$ cat config.mk
export PLATFORM = asap7
export DESIGN_NAME = fetch_unit
export DESIGN_NICKNAME = d
export VERILOG_FILES = /design/src/rtl/cpu_types_pkg.sv /design/src/rtl/if_id_reg.sv /design/src/rtl/fetch_unit.sv
export SDC_FILE = /design/constraint.sdc
export NUM_CORES = 1
export LEC_CHECK = 0
export BUFFER_PORTS_ARGS = -buffer_cell BUFx2_ASAP7_75t_R
export CAP_MARGIN = 30
export CELL_PAD_IN_SITES_DETAIL_PLACEMENT = 2
export CELL_PAD_IN_SITES_GLOBAL_PLACEMENT = 2
export CORE_MARGIN = 1.5
export CORE_UTILIZATION = 30
export CORNER = TC
export DETAILED_ROUTE_END_ITERATION = 8
export GPL_TIMING_DRIVEN = 0
export PLACE_DENSITY_LB_ADDON = 0.1
export SLEW_MARGIN = 20
export SYNTH_ARGS = -nofsm -noshare
export SYNTH_HDL_FRONTEND = slang
export SYNTH_SLANG_ARGS = --single-unit
$ cat constraint.sdc
# times in ps, capacitances in fF
create_clock -name CLK -period 348 [get_ports CLK]
set_input_delay 34.8 -clock CLK [delete_from_list [all_inputs] [get_ports CLK]]
set_output_delay 34.8 -clock CLK [all_outputs]
set_load 2 [all_outputs]
$ cat src/rtl/cpu_types_pkg.sv
// Shared types and constants for the pipelined MIPS core.
package cpu_types_pkg;

  typedef logic [31:0] word_t;

  // FETCH:  normal issue.
  // DRAIN:  waiting out a read whose target was squashed by a redirect.
  // HALTED: no more requests until reset.
  typedef enum logic [1:0] {
    FETCH  = 2'd0,
    DRAIN  = 2'd1,
    HALTED = 2'd2
  } fetch_state_t;

  // sll $0,$0,0
  localparam word_t NOP_INSTR = 32'h0000_0000;

endpackage

$ cat src/rtl/if_id_reg.sv
// IF/ID pipeline register: flush inserts a bubble, hold keeps the contents,
// load captures a fetched word. Priority is flush > hold > load.
module if_id_reg
  import cpu_types_pkg::*;
#(
  parameter word_t NOP_INSTR = cpu_types_pkg::NOP_INSTR
) (
  input  logic  CLK,
  input  logic  nRST,
  input  logic  load_i,
  input  logic  flush_i,
  input  logic  hold_i,
  input  word_t instr_i,
  input  word_t npc_i,
  output word_t instr_o,
  output word_t npc_o,
  output logic  valid_o
);

  word_t instr_q, instr_d;
  word_t npc_q, npc_d;
  logic  valid_q, valid_d;

  always_comb begin
    instr_d = instr_q;
    npc_d   = npc_q;
    valid_d = valid_q;
    if (flush_i) begin
      instr_d = NOP_INSTR;
      npc_d   = '0;
      valid_d = 1'b0;
    end else if (hold_i) begin
      instr_d = instr_q;
      npc_d   = npc_q;
      valid_d = valid_q;
    end else if (load_i) begin
      instr_d = instr_i;
      npc_d   = npc_i;
      valid_d = 1'b1;
    end
  end

  always_ff @(posedge CLK) begin
    if (!nRST) begin
      instr_q <= NOP_INSTR;
      npc_q   <= '0;
      valid_q <= 1'b0;
    end else begin
      instr_q <= instr_d;
      npc_q   <= npc_d;
      valid_q <= valid_d;
    end
  end

  assign instr_o = instr_q;
  assign npc_o   = npc_q;
  assign valid_o = valid_q;

endmodule

$ cat src/rtl/fetch_unit.sv
// Instruction-fetch stage: owns the PC, issues imem reads, handles ihit waits,
// stalls, redirects and halt, and feeds the IF/ID register.
// Memory handshake: iREN requests imemaddr; ihit=1 means imemload is valid for
// that address this cycle; the address is held stable until ihit arrives.
module fetch_unit
  import cpu_types_pkg::*;
#(
  parameter word_t PC_INIT   = 32'h0000_0000,
  parameter word_t NOP_INSTR = cpu_types_pkg::NOP_INSTR
) (
  input  logic         CLK,
  input  logic         nRST,
  input  logic         ihit,
  input  word_t        imemload,
  output logic         iREN,
  output word_t        imemaddr,
  input  logic         stall,
  input  logic         redirect,
  input  word_t        redirect_pc,
  input  logic         halt_id,
  output word_t        instr_id,
  output word_t        npc_id,
  output logic         valid_id,
  output fetch_state_t state_o
);

  fetch_state_t state_q, state_d;
  word_t        pc_q, pc_d;
  word_t        pend_q, pend_d;
  logic         ifid_load, ifid_flush, ifid_hold;
  word_t        pc_plus4;

  assign pc_plus4 = pc_q + 32'd4;

  always_comb begin
    state_d    = state_q;
    pc_d       = pc_q;
    pend_d     = pend_q;
    ifid_load  = 1'b0;
    ifid_flush = 1'b0;
    ifid_hold  = 1'b0;
    unique case (state_q)
      FETCH: begin
        // Redirect outranks halt: a halt in ID is on the squashed path.
        if (redirect) begin
          ifid_flush = 1'b1;
          if (ihit) begin
            pc_d = redirect_pc;
          end else begin
            pend_d  = redirect_pc;
            state_d = DRAIN;
          end
        end else if (halt_id) begin
          ifid_flush = 1'b1;
          state_d    = HALTED;
        end else if (stall) begin
          ifid_hold = 1'b1;
        end else if (ihit) begin
          ifid_load = 1'b1;
          pc_d      = pc_plus4;
        end else begin
          ifid_flush = 1'b1;
        end
      end
      DRAIN: begin
        ifid_flush = 1'b1;
        if (redirect) begin
          pend_d = redirect_pc;
        end
        // The returned word belongs to the old address and is discarded.
        if (ihit) begin
          pc_d    = redirect ? redirect_pc : pend_q;
          state_d = FETCH;
        end
      end
      HALTED: begin
        ifid_flush = 1'b1;
      end
      default: begin
        ifid_flush = 1'b1;
        state_d    = FETCH;
      end
    endcase
  end

  always_ff @(posedge CLK) begin
    if (!nRST) begin
      state_q <= FETCH;
      pc_q    <= PC_INIT;
      pend_q  <= '0;
    end else begin
      state_q <= state_d;
      pc_q    <= pc_d;
      pend_q  <= pend_d;
    end
  end

  assign iREN     = (state_q != HALTED);
  assign imemaddr = pc_q;
  assign state_o  = state_q;

  if_id_reg #(
    .NOP_INSTR(NOP_INSTR)
  ) u_if_id (
    .CLK     (CLK),
    .nRST    (nRST),
    .load_i  (ifid_load),
    .flush_i (ifid_flush),
    .hold_i  (ifid_hold),
    .instr_i (imemload),
    .npc_i   (pc_plus4),
    .instr_o (instr_id),
    .npc_o   (npc_id),
    .valid_o (valid_id)
  );

endmodule

==> results of run 1 <==
[worst max-delay path by stage]
stage | startpoint | end | slack (ps) | depth (start not counted)
final | imemaddr[3] | imemaddr[26] | 10 | 7
after floorplan | imemaddr[2] | imemaddr[26] | 32 | 7
after global routing | imemaddr[3] | imemaddr[23] | 0.5 | 7
after CTS | imemaddr[2] | imemaddr[31] | 7 | 7
after detailed placement | imemaddr[2] | imemaddr[31] | 4 | 7
after global placement | imemaddr[2] | imemaddr[31] | 5 | 7
[sequential cells by signal, summed over array words and instances, names as in the netlist]
name / flops
state_o: 2
u_if_id.npc_o: 32
pend_q: 32
u_if_id.instr_o: 32
imemaddr: 32
u_if_id.valid_o: 1
[power breakdown]
group	internal (mW)	switching, mW
logic	0.0976	0.0927
registers	0.472	0.0183
clock network	0.316	0.189
total	0.886	0.300
[logic make-up after synthesis]
family | after synthesis
AO/OA/AOI/OAI | 219
XOR/XNOR | 8
buffers and inverters | 189
flip-flops | 131
AND/OR/NAND/NOR | 237
[per-stage QoR]
stage / area [um2] / setup WS, ps / power (mW) / hold slack [ps]
CTS: 128 / 6.96 / 1.19 / 0.106
global route: 128 / 0.540 / 1.22 / 5.40
finish: 128 / 9.75 / 1.19 / 8.19
global placement: 113 / 4.56 / 0.670 / 52.9
floorplan: 96.8 / 32.3 / 0.619 / 50.7
detailed placement: 113 / 3.72 / 0.670 / 53.1
[layout by cell type, fill, tap and decap left out, types with 2 or more instances in the layout]
| cell | n |
|---|---|
| OA211x2 | 106 |
| AO21x1 | 30 |
| BUFx6f | 2 |
| AO32x1 | 11 |
| NAND2x1 | 64 |
| AND3x1 | 16 |
| DFFHQNx1 | 130 |
| AO221x1 | 14 |
| BUFx2 | 358 |
| AOI221x1 | 2 |
| INVx1 | 127 |
| OA21x2 | 31 |
| OR4x1 | 20 |
| NOR3x1 | 3 |
| AND4x1 | 7 |
| OR2x2 | 50 |
| OAI21x1 | 11 |
| AO31x2 | 2 |
| OR3x1 | 29 |
| BUFx4f | 4 |
| BUFx3 | 4 |
| XNOR2x2 | 7 |
| AND2x2 | 14 |
| BUFx10 | 18 |
| NOR2x1 | 25 |
| OR4x2 | 2 |
| AND5x1 | 3 |
| OAI22x1 | 5 |
| INVx3 | 3 |
| BUFx24 | 2 |
| AOI21x1 | 3 |
[worst max-delay path: cells and delay by family, from the launching register on]
| family | cells | cell delay [ps] |
|---|---|---|
| AO/OA/AOI/OAI | 1 | 39 |
| flip-flops | 1 | 68 |
| AND/OR/NAND/NOR | 4 | 154 |
| buffers and inverters | 2 | 55 |
[cell type report]
type / instances / area (um2) / share of cell area
plain buffers: 62 / 4.69 / 0.0366
clock buffers: 28 / 5.34 / 0.0416
clock inverters: 4 / 0.321 / 0.00250
inverters: 127 / 5.55 / 0.0433
multi-input cells: 464 / 48.5 / 0.378
flip-flops and latches: 131 / 38.2 / 0.298
well taps: 132 / 3.85 / 0.0300
repair buffers: 299 / 21.8 / 0.170
[per-layer routing]
layer  GRT usage  share of wire
M7             0              0
M3         0.183           0.47
M4        0.0254          0.072
M6             0              0
M2         0.212           0.44
M5        0.0201          0.025
[timing repair]
action                                  in CTS  in global routing
hold endpoints to repair                    68                  1
hold buffers                               130                  1
endpoints found under the setup margin       0                  5
setup buffers                                0                  2
gates resized for setup                      0                  2
==> tab_implementation.tex, run 1 <==
\begin{tabular}{lr}
\hline
Metric & Value \\
\hline
\multicolumn{2}{l}{\textbf{Hold path}} \\
Number of instances on the worst hold path & 4 \\
Path class of the lowest-slack min-delay path & in2reg \\
Hold worst-path end & state\_o[1] \\
Source of the worst hold timing path & halt\_id \\
\multicolumn{2}{l}{\textbf{Floorplanning}} \\
Die Y & 21.0 um \\
Placement row count & 66 \\
Area enclosed by the die boundary & about 440 um2 \\
Core region area & around 320 um2 \\
IO Pins & 170 \\
Starting density of the core & 0.303 \\
Horizontal die dimension & between 20 and 25 um \\
\multicolumn{2}{l}{\textbf{Route}} \\
Total detailed-routing wirelength & 3.33 mm \\
Remaining routing DRC violations & 0 \\
Wire length per cell & roughly 2.7 um \\
Routed wl M3 & 1.56 mm \\
Wire length the detailed router placed on M2 & around 1.4 mm \\
M4 routed wirelength & 239 um \\
Ratio of routed vias to standard cells & 6.82 \\
Number of optimization iterations in the first detailed-route pass & 2 \\
Number of DRC markers in iteration 0 & approximately 170 \\
Vias & 8500 \\
Antenna-violating nets left & 0 \\
\multicolumn{2}{l}{\textbf{STA}} \\
Sum Neg Setup Slack & 0 ps \\
Setup repair after global routing missed its margin & no \\
Number of max-slew violations in the final report & 0 \\
Worst Tran Pin Value & 91.5 ps \\
Count of final hold-check violations & 0 \\
Final worst path period share & 0.972 \\
Min cycle time layout & approximately 340 ps \\
Worst-case headroom to the max-slew limit & 0.714 \\
Max frequency & 2960 MHz \\
Final setup skew & 6.27 ps \\
\# setup viols final & 0 \\
\multicolumn{2}{l}{\textbf{Synthesis}} \\
Gate count of the mapped netlist & 784 \\
Xor and xnor area share after synthesis & 0.0133 \\
Mapped Avg Cell Area & 0.123 um2 \\
Synthesized-area fraction occupied by and/or/nand/nor cells & 0.224 \\
Adder and majority gate portion of the synthesized area & 0 \\
Main combinational cell family by area after synthesis & compound AO/OA/AOI/OAI gates \\
Commonest cells in the netlist & DFFHQNx1 (131), INVx1 (127), OA211x2 (106) \\
Most common cell in the synthesized netlist & DFFHQNx1 \\
Synth warn & 1 \\
Distinct cells, synth & 35 \\
Synthesized area & 96.8 um2 \\
Area fraction of the dominant cell type after synthesis & 0.395 \\
Async set or reset register ratio after synthesis & 0 \\
Top FF cell, synth & DFFHQNx1 \\
Area fraction in compound gates after synthesis & 0.262 \\
Dominant cell type by area after synthesis & DFFHQNx1 \\
Synth area leaders & DFFHQNx1 (39\%), OA211x2 (13\%), NAND2x1 (5.8\%), INVx1 (5.7\%), OR2x2 (4.5\%) \\
Syn nets & 854 \\
Count of state elements after synthesis & 131 \\
Seq/Total Area, Yosys & 0.395 \\
\multicolumn{2}{l}{\textbf{Setup path}} \\
Series of cell instances along the critical path & OR4x1 > BUFx6f > OR4x2 > BUFx6f > OR3x1 > AO32x1 > NOR3x1 \\
Critical Path Max Stage Delay & 68 ps \\
Cell at the slowest stage of the critical path & DFFHQNx1 \\
Kind of capture point of the worst setup path & flop \\
Cell mode on critical path & BUFx6f \\
Largest fanout of any net on the critical path & 10 \\
Worst-case reg-to-reg path depth & 7 \\
Critical register-to-register path startpoint & imemaddr[3] \\
Startpoint Class & flop \\
Reg-to-Reg End & imemaddr[26] \\
Setup slack on the worst flop-to-flop path & 10 ps \\
CP arrival & 405 ps \\
Worst Setup Path Type & reg2reg \\
Required time at the endpoint of the critical path & 415 ps \\
\multicolumn{2}{l}{\textbf{Clock network}} \\
Later-pin clock latency in the skew report & 85 ps \\
CTS Sinks & 131 \\
Level count of the clock H-tree & 4 \\
CTS Root Buffer Type & BUFx4 \\
Maximum clock path buffer count & 2 \\
Clock transition at the registers of the reported paths & 17 ps \\
TritonCTS buffer count & 17 \\
Clock tree from TritonCTS & built \\
\multicolumn{2}{l}{\textbf{Pwr}} \\
IR drop worst, VDD & 0.00342 V \\
Pwr Density & about 9000 nW/um2 \\
Leakage power & $\sim$120 nW \\
\multicolumn{2}{l}{\textbf{Place}} \\
Hpwl dp & 2.47 mm \\
Cell count after placement & 1082 \\
Number of buffer cells added on primary ports & 166 \\
Gpl congestion & about 0.54 \\
\multicolumn{2}{l}{\textbf{Global route}} \\
Wire length of the first global-routing pass & 4.88 mm \\
Pin count of the biggest net entering global routing & 17 \\
Overflow left after global routing & 0 \\
Via count of the first global-routing pass & between 8000 and 9000 \\
Overall Global Routing Usage & 0.0908 \\
\multicolumn{2}{l}{\textbf{Layout}} \\
Final core utilization & 0.402 \\
Layout Nets & approximately 1200 \\
Share of final-layout standard cells stronger than drive strength 1 & 0.548 \\
Fill cell instance count of the final layout & about 2100 \\
Number of inserted diodes & 0 \\
Number of standard cells in the layout, taps in and fillers out & 1247 \\
Growth of design area from synthesis to finish & 32.5\% \\
\multicolumn{2}{l}{\textbf{Status}} \\
Run status & finished, final reports clean \\
\multicolumn{2}{l}{\textbf{Flow run}} \\
Max Cap Viol & 0 \\
\hline
\end{tabular}
(Power assumes the default switching activity.)
==> run 2, diff against run 1 <==
--- a/config.mk
+++ b/config.mk
@@ -15,6 +15,7 @@
 export DETAILED_ROUTE_END_ITERATION = 8
 export GPL_TIMING_DRIVEN = 0
 export PLACE_DENSITY_LB_ADDON = 0.1
+export RECOVER_POWER = 50
 export SLEW_MARGIN = 20
 export SYNTH_ARGS = -nofsm -noshare
 export SYNTH_HDL_FRONTEND = slang
==> tab_implementation.tex, run 2 (synthesis gave the netlist of run 1 again) <==
\begin{tabular}{lr}
\hline
Metric & Value \\
\hline
\multicolumn{2}{l}{\textbf{Status}} \\
Run status & finished, final reports clean \\
\multicolumn{2}{l}{\textbf{Clock network}} \\
Later-pin clock latency in the skew report & 85 ps (about the same) \\
Level count of the clock H-tree & 4 (unchanged) \\
Maximum clock path buffer count & 2 (unchanged) \\
TritonCTS buffer count & 17 (unchanged) \\
Clock tree from TritonCTS & built \\
CTS Sinks & 131 (unchanged) \\
CTS Root Buffer Type & BUFx4 \\
Clock transition at the registers of the reported paths & 17 ps (about the same) \\
\multicolumn{2}{l}{\textbf{Layout}} \\
Layout Nets & 1172 (unchanged) \\
Most frequent cells in the layout & BUFx2 (359), DFFHQNx1 (130), INVx1 (127), OA211x2 (106), NAND2x1 (64) \\
Post-route cell area & 128 um2 (about the same) \\
Fill cell instance count of the final layout & 2114 (+0.047\%) \\
Growth of design area from synthesis to finish & 32.5\% (about the same) \\
Area of combinational cells with multiple inputs & 48.5 um2 (unchanged) \\
Number of inserted diodes & 0 (unchanged) \\
Sequential cell area & 38.2 um2 (unchanged) \\
Most common library cell in the layout ignoring fill and taps & BUFx2 \\
Share of final-layout standard cells stronger than drive strength 1 & 0.548 (unchanged) \\
\multicolumn{2}{l}{\textbf{Route}} \\
Number of optimization iterations in the first detailed-route pass & 2 (unchanged) \\
Number of DRC markers in iteration 0 & 166 (+0.61\%) \\
Vias & 8493 (-0.082\%) \\
Remaining routing DRC violations & 0 (unchanged) \\
Total detailed-routing wirelength & 3.32 mm (about the same) \\
Wire length the detailed router placed on M2 & 1.44 mm (-0.48\%) \\
Wire length per cell & 2.66 um (about the same) \\
Ratio of routed vias to standard cells & 6.81 (about the same) \\
Routed wl M3 & 1.55 mm (about the same) \\
M4 routed wirelength & 245 um (+2.5\%) \\
Antenna-violating nets left & 0 (unchanged) \\
\multicolumn{2}{l}{\textbf{Hold path}} \\
Hold worst-path end & state\_o[1] \\
Source of the worst hold timing path & halt\_id \\
Path class of the lowest-slack min-delay path & in2reg \\
Number of instances on the worst hold path & 4 (unchanged) \\
\multicolumn{2}{l}{\textbf{Setup path}} \\
Worst-case reg-to-reg path depth & 7 (unchanged) \\
Startpoint Class & flop \\
Reg-to-Reg End & imemaddr[26] \\
Largest fanout of any net on the critical path & 10 (unchanged) \\
Setup slack on the worst flop-to-flop path & 10 ps (about the same) \\
Critical register-to-register path startpoint & imemaddr[3] \\
Required time at the endpoint of the critical path & 415 ps (about the same) \\
CP arrival & 405 ps (about the same) \\
Worst Setup Path Type & reg2reg \\
Kind of capture point of the worst setup path & flop \\
\multicolumn{2}{l}{\textbf{STA}} \\
Count of final hold-check violations & 0 (unchanged) \\
Final setup skew & 6.04 ps (-0.232 ps) \\
Worst setup margin & 9.75 ps (-0.00333 ps) \\
Worst-case headroom to the max-slew limit & 0.714 (unchanged) \\
Max frequency & 2960 MHz (about the same) \\
\# setup viols final & 0 (unchanged) \\
Number of max-slew violations in the final report & 0 (unchanged) \\
Min cycle time layout & 338 ps (+0.00333 ps) \\
Sum Neg Setup Slack & 0 ps (unchanged) \\
Final worst path period share & 0.972 (about the same) \\
Setup repair after global routing missed its margin & no \\
Worst Tran Pin Value & 91.5 ps (unchanged) \\
\multicolumn{2}{l}{\textbf{Floorplanning}} \\
Core region area & 319 um2 (unchanged) \\
Horizontal die dimension & 21.0 um (unchanged) \\
Area enclosed by the die boundary & 439 um2 (unchanged) \\
Die Y & 21.0 um (unchanged) \\
IO Pins & 170 (unchanged) \\
Starting density of the core & 0.303 (unchanged) \\
Placement row count & 66 (unchanged) \\
\multicolumn{2}{l}{\textbf{Pwr}} \\
IR drop worst, VDD & 0.00342 V (about the same) \\
Leakage power & 122 nW (about the same) \\
Pwr Density & 9240 nW/um2 (about the same) \\
\multicolumn{2}{l}{\textbf{Global route}} \\
Overflow left after global routing & 0 (unchanged) \\
Pin count of the biggest net entering global routing & 17 (unchanged) \\
Overall Global Routing Usage & 0.0908 (unchanged) \\
Wire length of the first global-routing pass & 4.88 mm (unchanged) \\
Via count of the first global-routing pass & 8173 (unchanged) \\
\multicolumn{2}{l}{\textbf{Place}} \\
Gpl congestion & 0.537 (unchanged) \\
Placed instance area & 113 um2 (unchanged) \\
Number of buffer cells added on primary ports & 166 (unchanged) \\
Dpl ws & 3.72 ps (unchanged) \\
Hpwl dp & 2.47 mm (unchanged) \\
\multicolumn{2}{l}{\textbf{Flow run}} \\
Max Cap Viol & 0 (unchanged) \\
\hline
\end{tabular}
-- run 2: changes by cell type in the layout (fill, tap and decap cells not counted) --
cell | previous run | this run
BUFx3 | 4 | 3
BUFx2 | 358 | 359
-- run 2: worst max-delay path by stage --
stage | from | to | slack (ps) | cells after the start
2_1_floorplan | imemaddr[2] | imemaddr[26] | 32 | 7
3_3_place_gp | imemaddr[2] | imemaddr[31] | 5 | 7
3_5_place_dp | imemaddr[2] | imemaddr[31] | 4 | 7
4_1_cts | imemaddr[2] | imemaddr[31] | 7 | 7
5_1_grt | imemaddr[3] | imemaddr[23] | 0.5 | 7
6_report | imemaddr[3] | imemaddr[26] | 10 | 7
-- run 2: worst max-delay path, stage by stage, from the launching register on --
cell      delay [ps]
DFFHQNx1          68
OR4x1             46
BUFx6f            24
OR4x2             53
BUFx6f            31
OR3x1             41
AO32x1            39
NOR3x1            14
-- run 2: per-layer routing --
layer	track usage	vias to the layer above	share of wire
M4	0.0254	82	0.074
M1	-	3322	-
M6	0	0	0
M7	0	-	0
M3	0.183	378	0.47
M5	0.0201	0	0.025
M2	0.212	4711	0.43
-- run 2: what timing repair did --
item / in CTS / in global routing
setup buffers: 0 / 2
endpoints found under the hold margin: 68 / 1
gates resized for setup: 0 / 2
setup endpoints to repair: 0 / 5
hold buffers: 130 / 1
-- run 2: stage by stage --
stage	total power, mW	util	std cells	hold slack, ps
floorplan	0.619	-	784	50.7
global placement	0.670	0.353	1082	52.9
detailed placement	0.670	0.353	1082	53.1
CTS	1.19	0.400	1244	0.106
global route	1.22	0.402	1247	5.40
finish	1.18	0.402	1247	8.55
-- run 2: area by class of cell --
type                       instances  share of cell area
clock inverter                     4             0.00250
sequential                       131               0.298
buffer                            62              0.0365
multi-input combinational        464               0.378
timing repair buffer             299               0.170
tap                              132              0.0300
inverter                         127              0.0433
clock buffer                      28              0.0416
-- run 2: report_power, final --
part           switching, mW  internal [mW]  total (mW)
clock network          0.188          0.316       0.504
logic                 0.0927         0.0975       0.190
registers             0.0183          0.472       0.491
